This design was run with a modified .lib file in place of the original IHP SG13G2 PDK's. Gate delays, capacitances and power were changed (see the excerpt below), so these are not the results of the original IHP SG13G2. The PDK's .lef, .gds and wire RC files are unchanged.

**src/rtl/mem_port_arbiter_if.sv**
```systemverilog
// Pipeline-side (IF and MEM stage) and memory-side signals of the unified memory arbiter.
// The arbiter uses the slave view; the pipeline and memory model drive through the master view.
interface mem_port_arbiter_if #(
    parameter int ADDR_W = 32,
    parameter int DATA_W = 32
);
    logic              if_req;
    logic [ADDR_W-1:0] if_addr;
    logic              if_flush;
    logic              if_ack;
    logic [DATA_W-1:0] if_rdata;
    logic              if_stall;

    logic              dm_req;
    logic              dm_we;
    logic [ADDR_W-1:0] dm_addr;
    logic [DATA_W-1:0] dm_wdata;
    logic [2:0]        dm_type;
    logic              dm_ack;
    logic [DATA_W-1:0] dm_rdata;
    logic              dm_stall;

    logic              mem_req;
    logic              mem_we;
    logic [ADDR_W-1:0] mem_addr;
    logic [DATA_W-1:0] mem_wdata;
    logic [2:0]        mem_type;
    logic [DATA_W-1:0] mem_rdata;
    logic              mem_ready;

    modport master (
        output if_req, if_addr, if_flush,
        input  if_ack, if_rdata, if_stall,
        output dm_req, dm_we, dm_addr, dm_wdata, dm_type,
        input  dm_ack, dm_rdata, dm_stall,
        input  mem_req, mem_we, mem_addr, mem_wdata, mem_type,
        output mem_rdata, mem_ready
    );

    modport slave (
        input  if_req, if_addr, if_flush,
        output if_ack, if_rdata, if_stall,
        input  dm_req, dm_we, dm_addr, dm_wdata, dm_type,
        output dm_ack, dm_rdata, dm_stall,
        output mem_req, mem_we, mem_addr, mem_wdata, mem_type,
        input  mem_rdata, mem_ready
    );
endinterface

```
**src/rtl/mem_port_arbiter.sv**
```systemverilog
// Shares one single-port memory between instruction fetch and data access:
// data side wins by default, fetch is forced through after STARVE_LIMIT losses, redirects drop fetches.
module mem_port_arbiter #(
    parameter int ADDR_W       = 32,
    parameter int DATA_W       = 32,
    parameter int STARVE_LIMIT = 4,
    parameter int CNT_W        = 3
) (
    input  logic              clk,
    input  logic              rstn,
    mem_port_arbiter_if.slave bus
);

    typedef enum logic [1:0] {
        IDLE    = 2'd0,
        BUSY_IF = 2'd1,
        BUSY_DM = 2'd2
    } state_t;

    localparam logic [CNT_W-1:0] LIMIT = CNT_W'(STARVE_LIMIT);

    state_t            state_q, state_d;
    logic [CNT_W-1:0]  cnt_q, cnt_d;
    logic              drop_q, drop_d;
    logic              if_ack_q, if_ack_d;
    logic              dm_ack_q, dm_ack_d;
    logic [DATA_W-1:0] if_rdata_q, if_rdata_d;
    logic [DATA_W-1:0] dm_rdata_q, dm_rdata_d;
    logic              mem_req_q, mem_req_d;
    logic              mem_we_q, mem_we_d;
    logic [ADDR_W-1:0] mem_addr_q, mem_addr_d;
    logic [DATA_W-1:0] mem_wdata_q, mem_wdata_d;
    logic [2:0]        mem_type_q, mem_type_d;

    logic if_valid;
    logic dm_valid;
    logic if_wins;

    // A requester whose ack is showing is still holding the request that was just served.
    assign if_valid = bus.if_req & ~if_ack_q & ~bus.if_flush;
    assign dm_valid = bus.dm_req & ~dm_ack_q;
    assign if_wins  = if_valid & (~dm_valid | (cnt_q == LIMIT));

    // NOTE: every variable driven here gets its default before the case, so no path leaves one unassigned and no latch is inferred.
    always_comb begin
        state_d     = state_q;
        cnt_d       = cnt_q;
        drop_d      = drop_q;
        if_ack_d    = 1'b0;
        dm_ack_d    = 1'b0;
        if_rdata_d  = if_rdata_q;
        dm_rdata_d  = dm_rdata_q;
        mem_req_d   = mem_req_q;
        mem_we_d    = mem_we_q;
        mem_addr_d  = mem_addr_q;
        mem_wdata_d = mem_wdata_q;
        mem_type_d  = mem_type_q;

        unique case (state_q)
            IDLE: begin
                if (if_wins) begin
                    state_d     = BUSY_IF;
                    cnt_d       = '0;
                    drop_d      = 1'b0;
                    mem_req_d   = 1'b1;
                    mem_we_d    = 1'b0;
                    mem_addr_d  = bus.if_addr;
                    mem_wdata_d = '0;
                    mem_type_d  = 3'b000;
                end else if (dm_valid) begin
                    state_d     = BUSY_DM;
                    mem_req_d   = 1'b1;
                    mem_we_d    = bus.dm_we;
                    mem_addr_d  = bus.dm_addr;
                    mem_wdata_d = bus.dm_wdata;
                    mem_type_d  = bus.dm_type;
                    // Only a contended loss counts; if_wins already caps cnt at LIMIT.
                    if (if_valid) begin
                        cnt_d = cnt_q + CNT_W'(1);
                    end
                end
            end
            BUSY_IF: begin
                if (bus.if_flush) begin
                    drop_d = 1'b1;
                end
                if (bus.mem_ready) begin
                    state_d   = IDLE;
                    mem_req_d = 1'b0;
                    drop_d    = 1'b0;
                    if (!(drop_q || bus.if_flush)) begin
                        if_ack_d   = 1'b1;
                        if_rdata_d = bus.mem_rdata;
                    end
                end
            end
            BUSY_DM: begin
                if (bus.mem_ready) begin
                    state_d   = IDLE;
                    mem_req_d = 1'b0;
                    dm_ack_d  = 1'b1;
                    if (!mem_we_q) begin
                        dm_rdata_d = bus.mem_rdata;
                    end
                end
            end
            default: begin
                state_d = IDLE;
            end
        endcase
    end

    // NOTE: the synchronous reset clears every register, including the read-data holders, because they are ordinary flops rather than a memory array.
    always_ff @(posedge clk) begin
        if (!rstn) begin
            state_q     <= IDLE;
            cnt_q       <= '0;
            drop_q      <= 1'b0;
            if_ack_q    <= 1'b0;
            dm_ack_q    <= 1'b0;
            if_rdata_q  <= '0;
            dm_rdata_q  <= '0;
            mem_req_q   <= 1'b0;
            mem_we_q    <= 1'b0;
            mem_addr_q  <= '0;
            mem_wdata_q <= '0;
            mem_type_q  <= 3'b000;
        end else begin
            // NOTE: non-blocking assignments let every flop sample the old values at the same edge.
            state_q     <= state_d;
            cnt_q       <= cnt_d;
            drop_q      <= drop_d;
            if_ack_q    <= if_ack_d;
            dm_ack_q    <= dm_ack_d;
            if_rdata_q  <= if_rdata_d;
            dm_rdata_q  <= dm_rdata_d;
            mem_req_q   <= mem_req_d;
            mem_we_q    <= mem_we_d;
            mem_addr_q  <= mem_addr_d;
            mem_wdata_q <= mem_wdata_d;
            mem_type_q  <= mem_type_d;
        end
    end

    assign bus.if_ack    = if_ack_q;
    assign bus.if_rdata  = if_rdata_q;
    assign bus.if_stall  = if_valid;
    assign bus.dm_ack    = dm_ack_q;
    assign bus.dm_rdata  = dm_rdata_q;
    assign bus.dm_stall  = dm_valid;
    assign bus.mem_req   = mem_req_q;
    assign bus.mem_we    = mem_we_q;
    assign bus.mem_addr  = mem_addr_q;
    assign bus.mem_wdata = mem_wdata_q;
    assign bus.mem_type  = mem_type_q;

endmodule

```
**src/flat_wrapper.sv**
```systemverilog
// flat-port wrapper written by rule: the top's interface ports become plain ports
module mem_port_arbiter_flat 
#(
    parameter int ADDR_W       = 32,
    parameter int DATA_W       = 32,
    parameter int STARVE_LIMIT = 4,
    parameter int CNT_W        = 3
)
  (clk, rstn, bus_if_req, bus_if_addr, bus_if_flush, bus_if_ack, bus_if_rdata, bus_if_stall, bus_dm_req, bus_dm_we, bus_dm_addr, bus_dm_wdata, bus_dm_type, bus_dm_ack, bus_dm_rdata, bus_dm_stall, bus_mem_req, bus_mem_we, bus_mem_addr, bus_mem_wdata, bus_mem_type, bus_mem_rdata, bus_mem_ready);
  mem_port_arbiter_if #(.ADDR_W(ADDR_W), .DATA_W(DATA_W)) bus_i ();
  input  logic clk;
  input  logic rstn;
  input wire logic [$bits(bus_i.if_req)-1:0] bus_if_req;
  input wire logic [$bits(bus_i.if_addr)-1:0] bus_if_addr;
  input wire logic [$bits(bus_i.if_flush)-1:0] bus_if_flush;
  output wire logic [$bits(bus_i.if_ack)-1:0] bus_if_ack;
  output wire logic [$bits(bus_i.if_rdata)-1:0] bus_if_rdata;
  output wire logic [$bits(bus_i.if_stall)-1:0] bus_if_stall;
  input wire logic [$bits(bus_i.dm_req)-1:0] bus_dm_req;
  input wire logic [$bits(bus_i.dm_we)-1:0] bus_dm_we;
  input wire logic [$bits(bus_i.dm_addr)-1:0] bus_dm_addr;
  input wire logic [$bits(bus_i.dm_wdata)-1:0] bus_dm_wdata;
  input wire logic [$bits(bus_i.dm_type)-1:0] bus_dm_type;
  output wire logic [$bits(bus_i.dm_ack)-1:0] bus_dm_ack;
  output wire logic [$bits(bus_i.dm_rdata)-1:0] bus_dm_rdata;
  output wire logic [$bits(bus_i.dm_stall)-1:0] bus_dm_stall;
  output wire logic [$bits(bus_i.mem_req)-1:0] bus_mem_req;
  output wire logic [$bits(bus_i.mem_we)-1:0] bus_mem_we;
  output wire logic [$bits(bus_i.mem_addr)-1:0] bus_mem_addr;
  output wire logic [$bits(bus_i.mem_wdata)-1:0] bus_mem_wdata;
  output wire logic [$bits(bus_i.mem_type)-1:0] bus_mem_type;
  input wire logic [$bits(bus_i.mem_rdata)-1:0] bus_mem_rdata;
  input wire logic [$bits(bus_i.mem_ready)-1:0] bus_mem_ready;
  assign bus_i.if_req = bus_if_req;
  assign bus_i.if_addr = bus_if_addr;
  assign bus_i.if_flush = bus_if_flush;
  assign bus_if_ack = bus_i.if_ack;
  assign bus_if_rdata = bus_i.if_rdata;
  assign bus_if_stall = bus_i.if_stall;
  assign bus_i.dm_req = bus_dm_req;
  assign bus_i.dm_we = bus_dm_we;
  assign bus_i.dm_addr = bus_dm_addr;
  assign bus_i.dm_wdata = bus_dm_wdata;
  assign bus_i.dm_type = bus_dm_type;
  assign bus_dm_ack = bus_i.dm_ack;
  assign bus_dm_rdata = bus_i.dm_rdata;
  assign bus_dm_stall = bus_i.dm_stall;
  assign bus_mem_req = bus_i.mem_req;
  assign bus_mem_we = bus_i.mem_we;
  assign bus_mem_addr = bus_i.mem_addr;
  assign bus_mem_wdata = bus_i.mem_wdata;
  assign bus_mem_type = bus_i.mem_type;
  assign bus_i.mem_rdata = bus_mem_rdata;
  assign bus_i.mem_ready = bus_mem_ready;
  mem_port_arbiter #(.ADDR_W(ADDR_W), .DATA_W(DATA_W), .STARVE_LIMIT(STARVE_LIMIT), .CNT_W(CNT_W)) u_core (.clk(clk), .rstn(rstn), .bus(bus_i));
endmodule
```
**config.mk**
```make
export PLATFORM = ihp-sg13g2
export DESIGN_NAME = mem_port_arbiter_flat
export DESIGN_NICKNAME = d
export VERILOG_FILES = /design/src/rtl/mem_port_arbiter_if.sv /design/src/rtl/mem_port_arbiter.sv /design/src/flat_wrapper.sv
export SDC_FILE = /design/constraint.sdc
export NUM_CORES = 1
export LEC_CHECK = 0
export BUFFER_PORTS_ARGS = -buffer_cell sg13g2_buf_2
export CORE_ASPECT_RATIO = 1.25
export CORE_MARGIN = 30
export CORE_UTILIZATION = 47
export DETAILED_ROUTE_END_ITERATION = 8
export LIB_FILES = /design/modified/sg13g2_stdcell_typ_1p20V_25C.lib
export PLACE_DENSITY = 0.79
export SLEW_MARGIN = 30
export SYNTH_ARGS = -nofsm -noshare
export SYNTH_HDL_FRONTEND = slang
export SYNTH_SLANG_ARGS = --single-unit
```
**constraint.sdc**
```tcl
create_clock -name clk -period 0.8 [get_ports clk]
set_clock_uncertainty 0.05 [all_clocks]
set_input_delay 0 -clock clk [delete_from_list [all_inputs] [get_ports clk]]
set_output_delay 0 -clock clk [all_outputs]
set_load 0.05 [all_outputs]
```
**ihp-sg13g2_excerpts/config.mk**
```make
# Excerpt of ihp-sg13g2/config.mk
# A value set with ?= is a default, which the design's own settings replace.
export DONT_USE_CELLS += \
sg13g2_lgcp_1 \
sg13g2_sighold \
sg13g2_slgcp_1 \
sg13g2_dfrbp_2
export IO_PLACER_V ?= Metal2
export IO_PLACER_H ?= Metal3
export CORE_MARGIN ?= 17.5
export PLACE_DENSITY ?= 0.65
export MIN_ROUTING_LAYER    ?= Metal2
export MAX_ROUTING_LAYER    ?= Metal5
```
**ihp-sg13g2_excerpts/tech.lef**
```lef
# Excerpt of ihp-sg13g2/lef/sg13g2_tech.lef
LAYER Metal1
  TYPE ROUTING ;
  DIRECTION HORIZONTAL ;
  PITCH 0.42 ;
  WIDTH 0.16 ;
END Metal1
LAYER Metal2
  TYPE ROUTING ;
  DIRECTION VERTICAL ;
  PITCH 0.48 ;
  WIDTH 0.20 ;
END Metal2
LAYER Metal3
  TYPE ROUTING ;
  DIRECTION HORIZONTAL ;
  PITCH 0.42 ;
  WIDTH 0.20 ;
END Metal3
LAYER Metal4
  TYPE ROUTING ;
  DIRECTION VERTICAL ;
  PITCH 0.48 ;
  WIDTH 0.20 ;
END Metal4
LAYER Metal5
  TYPE ROUTING ;
  DIRECTION HORIZONTAL ;
  PITCH 0.42 ;
  WIDTH 0.20 ;
END Metal5
# Excerpt of ihp-sg13g2/lef/sg13g2_stdcell.lef
SITE CoreSite
  CLASS CORE ;
  SIZE 0.48 BY 3.78 ;
END CoreSite
```
**ihp-sg13g2_excerpts/setRC.tcl**
```tcl
# Excerpt of ihp-sg13g2/setRC.tcl
# kohm/um and pF/um, for estimates until the routed wires are extracted.
set_layer_rc -layer Metal2 -resistance 2.53519E-03 -capacitance 1.69121E-04
set_layer_rc -layer Metal3 -resistance 1.54329E-03 -capacitance 1.82832E-04
set_layer_rc -layer Metal4 -resistance 6.31424E-04 -capacitance 1.66454E-04
set_layer_rc -layer Metal5 -resistance 6.84051E-04 -capacitance 8.57431E-05
set_wire_rc -signal -resistance 2.07259E-03 -capacitance 1.73072E-04
set_wire_rc -clock -resistance 2.48603E-03 -capacitance 1.44812E-04
```
**ihp-sg13g2_excerpts/modified/cells.lib**
```liberty
/* modified .lib (not the original values) */
/* Excerpt of the modified library that the flow read. Cells: for some kinds of gate, the type with
   the most instances after synthesis of the first run. It also covers part of the worst setup path
   after layout of the first run. Delay tables are given for some arcs of that path, cut to the rows
   and columns near its slews and loads. Where several tables fit an arc's edges, the slowest sets
   its delay; tables that set no delay on this path are left out. Further tables are examples, with
   their first few index points only. Everything else is left out. */
/* /design/modified/sg13g2_stdcell_typ_1p20V_25C.lib (modified) */
library (sg13g2_stdcell_typ_1p20V_25C) {
  delay_model : table_lookup;
  capacitive_load_unit (1,pf);
  leakage_power_unit : "1pW";
  time_unit : "1ns";
  voltage_unit : "1V";
  input_threshold_pct_fall : 50;
  input_threshold_pct_rise : 50;
  nom_voltage : 1.2;
  output_threshold_pct_fall : 50;
  output_threshold_pct_rise : 50;
  slew_lower_threshold_pct_fall : 20;
  slew_lower_threshold_pct_rise : 20;
  slew_upper_threshold_pct_fall : 80;
  slew_upper_threshold_pct_rise : 80;
  power_lut_template (POWER_7x7ds1) {
    variable_1 : input_transition_time;
    variable_2 : total_output_net_capacitance;
  }
  lu_table_template (TIMING_DELAY_7x7ds1) {
    variable_1 : input_net_transition;
    variable_2 : total_output_net_capacitance;
  }
  power_lut_template (passive_POWER_7x1ds1) {
    variable_1 : input_transition_time;
  }
  cell (sg13g2_a21o_1) {
    area : 12.7008;
    pin (X) {
      direction : "output";
      function : "((A1*A2)+B1)";
      timing () {
        related_pin : "B1";
        timing_sense : positive_unate;
        timing_type : combinational;
        when : "(A1 * !A2)";
        cell_fall (TIMING_DELAY_7x7ds1) {
          index_1 ("0.0186, 0.0966");
          index_2 ("0.001, 0.0234");
          values ( \
            "0.0703094, 0.120707", \
            "0.095589, 0.146277" \
          );
        }
      }
    }
    pin (A1) {
      direction : "input";
      capacitance : 0.0026904;
    }
    pin (A2) {
      direction : "input";
      capacitance : 0.00277927;
    }
    pin (B1) {
      direction : "input";
      capacitance : 0.00260531;
    }
  }
  cell (sg13g2_a221oi_1) {
    area : 14.5152;
    cell_leakage_power : 249.412;
    pin (Y) {
      direction : "output";
      function : "!((A1*A2)+(B1*B2)+C1)";
      timing () {
        related_pin : "B1";
        timing_sense : negative_unate;
        timing_type : combinational;
        when : "(A1 * !A2 * B2 * !C1)";
        cell_fall (TIMING_DELAY_7x7ds1) {
          index_1 ("0.174, 0.3294");
          index_2 ("0.001, 0.0234");
          values ( \
            "0.0759017, 0.171772", \
            "0.0977114, 0.218186" \
          );
        }
      }
      internal_power () {
        related_pin : "C1";
        rise_power (POWER_7x7ds1) {
          index_1 ("0.0186, 0.0966");
          index_2 ("0.001, 0.0234");
          values ( \
            "0.00341466, 0.00370096", \
            "0.00328338, 0.00348199" \
          );
        }
      }
    }
    pin (A1) {
      direction : "input";
      capacitance : 0.00293688;
    }
    pin (A2) {
      direction : "input";
      capacitance : 0.00297245;
    }
    pin (B1) {
      direction : "input";
      capacitance : 0.00289528;
    }
    pin (B2) {
      direction : "input";
      capacitance : 0.00299038;
    }
    pin (C1) {
      direction : "input";
      capacitance : 0.00282734;
    }
  }
  cell (sg13g2_and2_1) {
    area : 9.072;
    cell_leakage_power : 188.526;
    pin (X) {
      direction : "output";
      function : "(A*B)";
      timing () {
        related_pin : "A";
        timing_sense : positive_unate;
        timing_type : combinational;
        cell_rise (TIMING_DELAY_7x7ds1) {
          index_1 ("0.0186, 0.0966, 0.174");
          index_2 ("0.001, 0.0234, 0.039");
          values ( \
            "0.0676235, 0.137784, 0.182361", \
            "0.100457, 0.17161, 0.216109", \
            "0.122003, 0.193999, 0.238729" \
          );
        }
      }
    }
    pin (A) {
      direction : "input";
      capacitance : 0.00340703;
    }
    pin (B) {
      direction : "input";
      capacitance : 0.0033984;
    }
  }
  cell (sg13g2_buf_8) {
    area : 23.5872;
    cell_leakage_power : 1177.57;
    pin (X) {
      direction : "output";
      function : "A";
      timing () {
        related_pin : "A";
        timing_sense : positive_unate;
        timing_type : combinational;
        cell_fall (TIMING_DELAY_7x7ds1) {
          index_1 ("0.0186, 0.0966, 0.174");
          index_2 ("0.001, 0.1872");
          values ( \
            "0.0422373, 0.0861513", \
            "0.0671327, 0.111857", \
            "0.0837078, 0.129882" \
          );
        }
      }
    }
    pin (A) {
      direction : "input";
      capacitance : 0.00813749;
    }
  }
  cell (sg13g2_dfrbpq_1) {
    area : 48.9888;
    cell_leakage_power : 765.774;
    pin (Q) {
      direction : "output";
      function : "IQ";
    }
    pin (CLK) {
      direction : "input";
      capacitance : 0.00265889;
      internal_power () {
        rise_power (passive_POWER_7x1ds1) {
          index_1 ("0.0186, 0.0966");
          values ( \
            "0.00673855, 0.0065029" \
          );
        }
      }
    }
    pin (D) {
      direction : "input";
      capacitance : 0.00136284;
    }
    pin (RESET_B) {
      direction : "input";
      capacitance : 0.00488319;
    }
    ff (IQ,IQN) {
      clear : "RESET_B'";
      clocked_on : "CLK";
      next_state : "D";
    }
  }
  cell (sg13g2_dfrbpq_2) {
    area : 50.8032;
    pin (Q) {
      direction : "output";
      function : "IQ";
      timing () {
        related_pin : "CLK";
        timing_sense : non_unate;
        timing_type : rising_edge;
        cell_fall (TIMING_DELAY_7x7ds1) {
          index_1 ("0.0186, 0.0966");
          index_2 ("0.001, 0.0468");
          values ( \
            "0.113421, 0.155835", \
            "0.138974, 0.181338" \
          );
        }
      }
    }
    pin (CLK) {
      direction : "input";
      capacitance : 0.0026679;
    }
    pin (D) {
      direction : "input";
      capacitance : 0.00136635;
    }
    pin (RESET_B) {
      direction : "input";
      capacitance : 0.00492549;
    }
    ff (IQ,IQN) {
      clear : "RESET_B'";
      clocked_on : "CLK";
      next_state : "D";
    }
  }
  cell (sg13g2_inv_1) {
    area : 5.4432;
    cell_leakage_power : 67.4134;
    pin (Y) {
      direction : "output";
      function : "!(A)";
      timing () {
        related_pin : "A";
        timing_sense : negative_unate;
        timing_type : combinational;
        cell_rise (TIMING_DELAY_7x7ds1) {
          index_1 ("0.0186, 0.0966, 0.174");
          index_2 ("0.001, 0.0234");
          values ( \
            "0.0111049, 0.0458443", \
            "0.02151, 0.0687847", \
            "0.026708, 0.0869562" \
          );
        }
      }
    }
    pin (A) {
      direction : "input";
      capacitance : 0.00335492;
    }
  }
  cell (sg13g2_mux2_1) {
    area : 18.144;
    cell_leakage_power : 344.875;
    pin (X) {
      direction : "output";
      function : "(!S*A0)+(S*A1)";
      timing () {
        related_pin : "A0";
        timing_sense : positive_unate;
        timing_type : combinational;
        cell_rise (TIMING_DELAY_7x7ds1) {
          index_1 ("0.0186, 0.0966");
          index_2 ("0.001, 0.0234, 0.039");
          values ( \
            "0.0598771, 0.1134, 0.147043", \
            "0.0867929, 0.140568, 0.174284" \
          );
        }
      }
    }
    pin (A0) {
      direction : "input";
      capacitance : 0.00266933;
    }
    pin (A1) {
      direction : "input";
      capacitance : 0.00276923;
    }
    pin (S) {
      direction : "input";
      capacitance : 0.0048483;
    }
  }
  cell (sg13g2_nand2b_2) {
    area : 14.5152;
    pin (Y) {
      direction : "output";
      function : "!(!A_N*B)";
      timing () {
        related_pin : "A_N";
        timing_sense : positive_unate;
        timing_type : combinational;
        cell_fall (TIMING_DELAY_7x7ds1) {
          index_1 ("0.0186, 0.0966");
          index_2 ("0.001, 0.0468, 0.078");
          values ( \
            "0.0631602, 0.141175, 0.19123", \
            "0.0917902, 0.169973, 0.220093" \
          );
        }
      }
    }
    pin (A_N) {
      direction : "input";
      capacitance : 0.00305756;
    }
    pin (B) {
      direction : "input";
      capacitance : 0.00780577;
    }
  }
  cell (sg13g2_nand4_1) {
    area : 10.8864;
    cell_leakage_power : 75.0889;
    pin (Y) {
      direction : "output";
      function : "!(A*B*C*D)";
    }
    pin (A) {
      direction : "input";
      capacitance : 0.00399073;
    }
    pin (B) {
      direction : "input";
      capacitance : 0.00418437;
    }
    pin (C) {
      direction : "input";
      capacitance : 0.00421041;
    }
    pin (D) {
      direction : "input";
      capacitance : 0.00416908;
    }
  }
  cell (sg13g2_nor2_2) {
    area : 10.8864;
    cell_leakage_power : 257.085;
    pin (Y) {
      direction : "output";
      function : "!(A+B)";
      timing () {
        related_pin : "A";
        timing_sense : negative_unate;
        timing_type : combinational;
        cell_rise (TIMING_DELAY_7x7ds1) {
          index_1 ("0.0186, 0.0966, 0.174");
          index_2 ("0.001, 0.0234");
          values ( \
            "0.0256065, 0.069032", \
            "0.0407733, 0.0889837", \
            "0.0484838, 0.104475" \
          );
        }
      }
    }
    pin (A) {
      direction : "input";
      capacitance : 0.00597742;
    }
    pin (B) {
      direction : "input";
      capacitance : 0.00577245;
    }
  }
  cell (sg13g2_o21ai_1) {
    area : 9.072;
    cell_leakage_power : 108.91;
    pin (Y) {
      direction : "output";
      function : "!((A1+A2)*B1)";
      timing () {
        related_pin : "A1";
        timing_sense : negative_unate;
        timing_type : combinational;
        cell_rise (TIMING_DELAY_7x7ds1) {
          index_1 ("0.0186, 0.0966");
          index_2 ("0.001, 0.0234, 0.039");
          values ( \
            "0.0407733, 0.136412, 0.2019", \
            "0.0581625, 0.15618, 0.22184" \
          );
        }
      }
      internal_power () {
        related_pin : "B1";
        rise_power (POWER_7x7ds1) {
          index_1 ("0.0186, 0.0966");
          index_2 ("0.001, 0.0234, 0.039");
          values ( \
            "0.00101842, 0.00132726, 0.00132267", \
            "0.000926194, 0.00118532, 0.00120876" \
          );
        }
      }
    }
    pin (A1) {
      direction : "input";
      capacitance : 0.00333783;
    }
    pin (A2) {
      direction : "input";
      capacitance : 0.00330719;
    }
    pin (B1) {
      direction : "input";
      capacitance : 0.00317753;
    }
  }
  cell (sg13g2_or3_1) {
    area : 12.7008;
    cell_leakage_power : 106.073;
    pin (X) {
      direction : "output";
      function : "(A+B+C)";
      timing () {
        related_pin : "A";
        timing_sense : positive_unate;
        timing_type : combinational;
        cell_rise (TIMING_DELAY_7x7ds1) {
          index_1 ("0.0186, 0.0966");
          index_2 ("0.001, 0.0234");
          values ( \
            "0.0522907, 0.10708", \
            "0.085408, 0.140516" \
          );
        }
      }
    }
    pin (A) {
      direction : "input";
      capacitance : 0.00350221;
    }
    pin (B) {
      direction : "input";
      capacitance : 0.0034123;
    }
    pin (C) {
      direction : "input";
      capacitance : 0.00324416;
    }
  }
  cell (sg13g2_tiehi) {
    area : 7.2576;
    cell_leakage_power : 52.2595;
    pin (L_HI) {
      direction : "output";
      function : "1";
    }
  }
  cell (sg13g2_xnor2_1) {
    area : 14.5152;
    cell_leakage_power : 251.249;
    pin (Y) {
      direction : "output";
      function : "!(A^B)";
      timing () {
        related_pin : "A";
        timing_sense : non_unate;
        timing_type : combinational;
        cell_rise (TIMING_DELAY_7x7ds1) {
          index_1 ("0.0186, 0.0966");
          index_2 ("0.001, 0.0234, 0.039");
          values ( \
            "0.0435169, 0.149132, 0.221078", \
            "0.0655502, 0.174866, 0.247103" \
          );
        }
      }
    }
    pin (A) {
      direction : "input";
      capacitance : 0.00736454;
    }
    pin (B) {
      direction : "input";
      capacitance : 0.00666569;
    }
  }
}
```
# results with the modified .lib
# [Cells and area after synthesis of the first run, for the excerpt's cell types]
[synth_cell_usage] cell_type="dfrbpq_1" n=141 area_um2=6907.4
[synth_cell_usage] cell_type="o21ai_1" n=72 area_um2=653.2
[synth_cell_usage] cell_type="inv_1" n=72 area_um2=391.9
[synth_cell_usage] cell_type="a221oi_1" n=64 area_um2=929.0
[synth_cell_usage] cell_type="nand4_1" n=38 area_um2=413.7
[synth_cell_usage] cell_type="and2_1" n=34 area_um2=308.4
[synth_cell_usage] cell_type="mux2_1" n=32 area_um2=580.6
[synth_cell_usage] cell_type="buf_8" n=22 area_um2=518.9
[synth_cell_usage] cell_type="nor2_2" n=3 area_um2=32.7
[synth_cell_usage] cell_type="nand2b_2" n=1 area_um2=14.5
[synth_cell_usage] cell_type="xnor2_1" n=1 area_um2=14.5
[synth_cell_usage] cell_type="a21o_1" n=1 area_um2=12.7
[synth_cell_usage] cell_type="or3_1" n=1 area_um2=12.7
[synth_cell_usage] cell_type="tiehi" n=1 area_um2=7.3
[synth_cell_usage] cell_type="other types (21)" n=217 area_um2=2353.2
[synth_cell_usage] cell_type="total" n=700 area_um2=13150.7

# [Cell delays on the worst setup path of the routed design of the first run]
# Loads are pin plus wire capacitance. Wire resistance can move a delay away from a plain table lookup.
[layout_launch] path_kind="reg-to-reg" launch_clk_at_ns=0.2232
[layout_arcs] cell_type="dfrbpq_2" pins="CLK->Q" edge_in_out="rise->fall" wire_delay_in_ns=0.0000 input_transition_ns=0.0156 load_cap_pF=0.0091 arc_delay_ns=0.1199
[layout_arcs] cell_type="nand2b_2" pins="A_N->Y" edge_in_out="fall->fall" wire_delay_in_ns=0.0001 input_transition_ns=0.0190 load_cap_pF=0.0210 arc_delay_ns=0.0972
[layout_arcs] cell_type="a21o_1" pins="B1->X" edge_in_out="fall->fall" wire_delay_in_ns=0.0003 input_transition_ns=0.0558 load_cap_pF=0.0073 arc_delay_ns=0.0965
[layout_arcs] cell_type="buf_2" pins="A->X" edge_in_out="fall->fall" wire_delay_in_ns=0.0000 input_transition_ns=0.0303 load_cap_pF=0.0088 arc_delay_ns=0.0516
[layout_arcs] cell_type="buf_8" pins="A->X" edge_in_out="fall->fall" wire_delay_in_ns=0.0000 input_transition_ns=0.0178 load_cap_pF=0.0474 arc_delay_ns=0.0524
[layout_arcs] cell_type="buf_8" pins="A->X" edge_in_out="fall->fall" wire_delay_in_ns=0.0015 input_transition_ns=0.0217 load_cap_pF=0.0170 arc_delay_ns=0.0470
[layout_arcs] cell_type="a221oi_1" pins="B1->Y" edge_in_out="fall->rise" wire_delay_in_ns=0.0000 input_transition_ns=0.0146 load_cap_pF=0.0132 arc_delay_ns=0.1583
[layout_arcs] cell_type="a221oi_1" pins="B1->Y" edge_in_out="rise->fall" wire_delay_in_ns=0.0002 input_transition_ns=0.1744 load_cap_pF=0.0125 arc_delay_ns=0.1250
[layout_capture] arrival_time_ns=0.9738 t_required_ns=0.8846 path_slack_ns=-0.0892

# results with the modified .lib
==> out/results.ini, run 1 <==
[run_status]
status=finished with violations
violations=max-fanout violations, negative setup slack

[detailed_routing]
wirelength_mm=43.94
drc=0
dr.pass1.iters=5
wl_metal3_mm=16.76
drt_iter0_markers=733
highest_layer=Metal4
vias_per_cell=5.777
dr_wl_metal4_mm=3.311
wl_per_cell_um=31.75
wl_metal2_mm=23.87
routed-via-count=7996
ant_nets=0

[placement]
gp_congestion=0.5871
portBuffers=274
dp_cells=1166
hpwl_mm=28.66
place_ws_ns=-0.003276

[synth]
synth_cell_types=35
yosys.area.top_type=dfrbpq_1
syn_inst=700
synth-warning-count=1
synth_top_area_share_pct=52.52
ys_ff_latch=141
syn_area_mm2=0.01315
synth.avg_cell_area_um2=18.79
ys_top_cells_by_count=dfrbpq_1 (141), inv_1 (72), o21ai_1 (72)
seq_area_frac_synth_pct=52.52
synth_most_common_cell=dfrbpq_1
synth_area_leaders=dfrbpq_1 (53%), a221oi_1 (7.1%), o21ai_1 (5.0%)
ys.flop_type=dfrbpq_1

[worst_setup_path]
cp-start-kind=flop
cpPeakStageDelay_ns=0.16
cp-end-kind=flop
cp_top_family=compound AO/OA/AOI/OAI gates
cpMaxStageDelayCell=a221oi_1
worst-path-max-fanout=6
cp.required_ns=0.88
crit_arrival_ns=0.97
path_class=reg -> reg
cp_num_buf_inv=3
worstPathCellList=nand2b_2 -> a21o_1 -> buf_2 -> buf_8 -> buf_8 -> a221oi_1 -> a221oi_1

[grt]
grt_max_degree=17
first_global_vias=7782
grt_pass1_wl_mm=61.29
grt_usage_pct=10.59
antenna_found_initial=0
grt-ovfl-total=0

[clocking]
cts_buffer_depth=3
root_buffer=buf_8
cts_tree=built
h-tree-depth=5
clock_latency_ns=0.23
cts.sinks=141
path_clk_slew_ns=0.02
cts_buffers=49

[sta]
worstMarginPinSlew_ns=0.1744
hold_violations=0
drv_slew=0
rsz0062_at_grt=true
drv_fanout=1
clock.fmax_ghz=1.125
fin_crit_sh_pct=111.1
setup_viol=19
hold_ws_ns=0.01448
min_period_ns=0.8892
layout_setup_ws_ns=-0.08915
slew_headroom_pct=93.05

[hold_path]
hp-class=in -> reg

[job]
drv_cap=0

[finish]
layout.nets=1511
final_cells=1384
drive_above_1_share_pct=32.15
finish.utilization_pct=76.66
antenna_cells=0
area_delta_synth_final_pct=61.18

[floorplanning]
die_h_um=247.0
core_area_mm2=0.02765
rows=49
taps=0
die_width_um=209.6
initial_core_util_pct=47.56
die_area_mm2=0.05178
ios=275

[power_and_ir_drop]
power_density_mw_per_mm2=830.0
p_leak_nw=791.7
power.total_mw=17.59
peakVddDrop_v=0.01601

logic make-up (layout without fill, tap and decap cells):
family          after synthesis  count (layout)  share of synthesized area [%]
simple gates                196             196                          14.80
other cells                   1             141                        0.05519
mux                          32              32                          4.415
buf+inv                     149             693                          12.90
flops                       141             141                          52.52
compound gates              179             179                          15.08
xor+xnor                      2               2                         0.2208
repair_timing:
| item | CTS | global route |
|---|---|---|
| cloned | 0 | 0 |
| resized for setup | 9 | 58 |
| setup endpoints to repair | 8 | 74 |
| pin swaps | 4 | 54 |
| setup buffers | 3 | 27 |
| hold endpoints to repair | 140 | 0 |
| hold buffers | 132 | 0 |
path summary, 6_finish.rpt:
check / end / slack (ns) / depth (start not counted) / from
setup reg to reg: u_core.bus.mem_addr[25] / -0.09 / 7 / u_core.bus.dm_ack
hold reg to reg: u_core.bus.mem_wdata[19] / 0.13 / 2 / u_core.bus.mem_wdata[19]
hold / removal: u_core.bus.mem_addr[20] / 0.01 / 4 / bus_if_addr[20]
setup / recovery: u_core.bus.mem_addr[25] / -0.09 / 7 / u_core.bus.dm_ack
routing by layer:
metal,vias to the layer above,track usage [%]
Metal1,3801,-
Metal5,-,0
Metal4,0,0.9323
Metal2,3743,28.62
Metal3,452,14.50
tightest hold or removal path, stage by stage:
cell and delay, ns:
buf_2 0.04, and3_1 0.08, a221oi_1 0.10, a221oi_1 0.05
final cells by class:
class / count / area, um2
clock buffer: 62 / 1622
multi-input combinational: 409 / 4540
timing repair buffer: 557 / 6688
inverter: 74 / 406.4
fill: 1013 / 6454
sequential: 141 / 6916
tie: 141 / 1023
power breakdown:
| group | internal, mW | switching [mW] |
|---|---|---|
| clock network | 5.78 | 2.52 |
| registers | 6.13 | 0.142 |
| logic | 1.26 | 1.76 |
metrics by stage:
step | TNS, ns | area (um2)
final | -0.7231 | 21200
after global routing | -1.487 | 21200
after CTS | -0.002867 | 20660
after detailed placement | -0.003276 | 16780
after global placement | 0 | 16780
after floorplan | 0 | 14170
sequential cells by signal, indices dropped and copies added, names as in the netlist, 2 cells and up:
register / count
u_core.bus.mem_type: 3
u_core.bus.mem_addr: 32
u_core.bus.if_rdata: 32
u_core.bus.mem_wdata: 32
u_core.state_q: 2
u_core.bus.dm_rdata: 32
u_core.cnt_q: 3
cells in the final DEF (no fill, tap or decap), drive strengths merged, types with 32 or more instances in the layout:
master	n
o21ai	72
a21oi	41
dlygate4sd3	132
nand4	38
inv	74
and3	33
dfrbpq	141
buf	487
and2	34
nand2	37
a221oi	64
tiehi	141
nand2b	36
mux2	32
Note: power is estimated with default switching activity, not from simulation.
==> inputs of run 2 (changes only) <==
- CELL_PAD_IN_SITES_DETAIL_PLACEMENT: not set -> 0
- CELL_PAD_IN_SITES_GLOBAL_PLACEMENT: not set -> 1
- CORE_UTILIZATION: 47 -> 37
- PLACE_DENSITY: 0.79 -> not set
- PLACE_DENSITY_LB_ADDON: not set -> 0.1
# results with the modified .lib
==> out/results.ini, run 2 (synthesized netlist as in run 1, its figures left out) <==
[grt]
grt-ovfl-total=0
top_usage_layer=Metal2
grt_max_degree=17
grtUsagemetal2_pct=19.50
grt_usage_pct=7.997
first_global_vias=7569
grt_pass1_wl_mm=55.19
antenna_found_initial=0
grt_use_metal3_pct=13.06
use_metal4_pct=0.05637

[clocking]
path_clk_slew_ns=0.02
cts_buffers=49
cts.sinks=141
h-tree-depth=5
cts_tree=built
cts_buffer_depth=3
clock_latency_ns=0.23
root_buffer=buf_8

[detailed_routing]
wirelength_mm=37.67
drc=0
dr.pass1.iters=4
drt_iter0_markers=296
wl_per_cell_um=27.26
routed-via-count=6976
vias_per_cell=5.048
ant_nets=0

[finish]
fin_area_mm2=0.02117
n_fill_cell=1843
antenna_cells=0
finish.utilization_pct=60.60
layout.nets=1509
layout_commonest_cell=buf_2
area_delta_synth_final_pct=60.95
drive_above_1_share_pct=32.13
final_cells=1382
layout_common_cells=buf_2 (305), tiehi (141), dfrbpq_1 (137)

[worst_setup_path]
cp-start-kind=flop
cp.required_ns=0.89
worst-path-max-fanout=6
path_class=reg -> reg
crit_arrival_ns=0.88
cp-end-kind=flop

[sta]
hold_violations=0
hold_ws_ns=0.01242
setup_viol=0
min_period_ns=0.7843
rsz0062_at_grt=true
slew_headroom_pct=94.78
drv_fanout=1
clock.fmax_ghz=1.275
tns_ns=0
fin_crit_sh_pct=98.03
drv_slew=0
worstMarginPinSlew_ns=0.1308

[floorplanning]
core_area_mm2=0.03493
initial_core_util_pct=37.65
die_width_um=228.6
rows=55
die_area_mm2=0.06191
die_h_um=270.8
ios=275
taps=0

[power_and_ir_drop]
peakVddDrop_v=0.01866
p_leak_nw=1156
power_density_mw_per_mm2=820.2

[placement]
hpwl_mm=29.75
dp_cells=1172
portBuffers=274
gp_congestion=0.5887
placed_cell_area_mm2=0.01693

[job]
drv_cap=0

[run_status]
status=finished with violations
violations=max-fanout violations

[hold_path]
hp-class=in -> reg

run 2: cell count changes in the layout (fill, tap and decap cells not counted), moves of 2 or more:
cell           delta
a21oi_2           +3
buf_2             -8
dlygate4sd3_1     +2
nand2_2           +3
buf_16            -3
nand2_1           -3
buf_8             +5
buf_1             +4
a21oi_1           -3
buf_4             -2
run 2: metrics by stage:
stage	total power [mW]	worst slack, ns
4_1_cts	17.46	0.005431
3_3_place_gp	8.659	0.001018
2_1_floorplan	7.824	0.006622
5_1_grt	18.11	-0.01988
6_report	17.36	0.01574
3_5_place_dp	8.658	-0.01675
run 2: cell type report:
cell class / count / area [um2] / area share, %
sequential: 141 / 6915 / 32.67
timing repair buffer: 555 / 6630 / 31.32
multi-input combinational: 409 / 4570 / 21.59
clock buffer: 62 / 1622 / 7.663
tie: 141 / 1023 / 4.835
inverter: 74 / 406.4 / 1.920
run 2: worst paths after layout:
kind | from | end | slack (ns) | cells after the start
worst max register to register | u_core.bus.dm_ack | u_core.bus.mem_addr[9] | 0.02 | 6
worst min register to register | u_core.bus.mem_wdata[26] | u_core.bus.mem_wdata[26] | 0.13 | 2
worst max-delay path | u_core.bus.dm_ack | u_core.bus.mem_addr[9] | 0.02 | 6
worst min-delay path | bus_if_addr[0] | u_core.bus.mem_addr[0] | 0.01 | 4
run 2: power breakdown:
| part | switching [mW] | internal, mW |
|---|---|---|
| registers | 0.125 | 6.13 |
| clock network | 2.47 | 5.78 |
| logic | 1.62 | 1.23 |
| total | 4.22 | 13.1 |
run 2: routing by layer:
layer	wire length, um	part of all wire, %
Metal5	0	0
Metal4	559	1.5
Metal3	17140	45
Metal2	19970	53
run 2: critical path: stages (launching register included):
cell and delay, ns:
dfrbpq_2 0.12, nand2b_2 0.09, a21o_2 0.13, buf_8 0.06, buf_8 0.05, a221oi_1 0.13
a221oi_1 0.08
run 2: what timing repair did:
action / CTS / global route
setup buffers: 1 / 14
hold buffers: 134 / 0
pin swaps: 3 / 26
endpoints found under the hold margin: 141 / 0
gates resized for setup: 6 / 48
endpoints found under the setup margin: 10 / 82
==> inputs of run 3 (changes only) <==
- CORE_UTILIZATION: 37 -> 44
- clock period: 0.8 -> 1 ns (I/O delays scaled with it)
# results with the modified .lib
==> out/results.ini, run 3 (synthesized netlist as in run 1, its figures left out) <==
[grt]
grt_usage_pct=8.939
grt_pass1_wl_mm=54.06
grt_max_degree=17
antenna_found_initial=0
grt-ovfl-total=0
first_global_vias=7347

[floorplanning]
die_area_mm2=0.05436
initial_core_util_pct=44.27
core_area_mm2=0.02970
taps=0
rows=51
ios=275
die_width_um=214.6
die_h_um=253.3

[clocking]
clock_latency_ns=0.23
cts_tree=built
cts_buffer_depth=3
path_clk_slew_ns=0.02
cts.sinks=141
cts_buffers=49
h-tree-depth=5
root_buffer=buf_8

[power_and_ir_drop]
peakVddDrop_v=0.05413
power.switching_mw=3.366
combPwrFrac_pct=15.3
power_density_mw_per_mm2=672.3
swShare_pct=24.53
p_leak_nw=880.3
clkPwrFrac_pct=48.2
p_int_mw=10.36
power_frac_seq_pct=36.5

[finish]
layout_common_cells=buf_2 (300), dlygate4sd3_1 (145), tiehi (141)
finish.utilization_pct=68.72
antenna_cells=0
area_delta_synth_final_pct=55.22
drive_above_1_share_pct=27.64
layout_commonest_cell=buf_2
layout.nets=1491

[sta]
fin_crit_sh_pct=96.87
rsz0062_at_grt=false
slew_headroom_pct=90.26
drv_fanout=1
tns_ns=0
min_period_ns=0.9687
hold_violations=0
worstMarginPinSlew_ns=0.2442
clock.fmax_ghz=1.032
setup_viol=0
drv_slew=0

[detailed_routing]
routed-via-count=7095
dr.pass1.iters=5
wirelength_mm=37.41
vias_per_cell=5.202
drt_iter0_markers=471
ant_nets=0
drc=0
wl_per_cell_um=27.43

[worst_setup_path]
cp-end-kind=flop
reg2reg_depth=7
cp.required_ns=1.10
worst-path-max-fanout=8
path_class=reg -> reg
crit_arrival_ns=1.07
cp-start-kind=flop

[hold_path]
hp-class=in -> reg
hold_depth=4

[placement]
hpwl_mm=28.63
portBuffers=274
gp_congestion=0.5773

[run_status]
status=finished with violations
violations=max-fanout violations

[job]
drv_cap=0

## run 3: path summary, 6_finish.rpt
| path | start | to | slack, ns |
|---|---|---|---|
| worst max-delay path | u_core.state_q[1] | u_core.bus.if_rdata[16] | 0.03 |
| worst min register to register | u_core.bus.mem_wdata[9] | u_core.bus.mem_wdata[9] | 0.13 |
| worst min-delay path | bus_if_addr[22] | u_core.bus.mem_addr[22] | 0.01 |
| worst max register to register | u_core.state_q[1] | u_core.bus.if_rdata[16] | 0.03 |
## run 3: routing by layer
metal | wire length [um] | share of wire [%] | GRT usage (%)
Metal2 | 19210 | 51 | 21.78
Metal3 | 17050 | 46 | 14.43
Metal4 | 1145 | 3.1 | 0.2300
Metal5 | 0 | 0 | 0
## run 3: through the flow
step                      worst slack (ns)  instances  total power, mW  cell area (um2)  hold WS [ns]
after global routing              0.008535       1364            14.27            20410       0.01340
after CTS                          0.01095       1360            13.79            20380      0.004478
final                              0.03133       1364            13.72            20410      0.009571
after global placement              0.1332       1153            6.794            16390       0.05902
after detailed placement            0.1225       1153            6.803            16390       0.06052
after floorplan                     0.1657        840            6.258            14170       0.01007
## run 3: what timing repair did
action                                  4_1_cts  5_1_grt
hold endpoints to repair                    141        0
resized for setup                             0        1
setup buffers                                 0        4
endpoints found under the setup margin        0        3
hold buffers                                145        0
## run 3: worst max-delay path, cell delays in order (launching register included)
cell and delay, ns:
dfrbpq_1 0.14, nand3b_1 0.12, nor3_2 0.11, buf_2 0.08, buf_8 0.06, nand2_1 0.03
dlygate4sd3_1 0.25, a21oi_1 0.05
## run 3: final cells by class
cell class / count / area, um2
Fill cell: 1406 / 9292
Clock buffer: 62 / 1622
Tie cell: 141 / 1023
Timing Repair Buffer: 537 / 5911
Inverter: 74 / 406.4
Multi-Input combinational cell: 409 / 4540
Sequential cell: 141 / 6909
## run 3: power by group through the flow
stage / Combinational, mW / Sequential (mW) / Clock [mW]
after detailed placement: 1.77 / 5.03 / 0
after floorplan: 0.773 / 5.49 / 0
after CTS: 2.09 / 5.01 / 6.70
after global placement: 1.77 / 5.03 / 0
after global routing: 2.27 / 5.03 / 6.97
final: 2.10 / 5.01 / 6.61
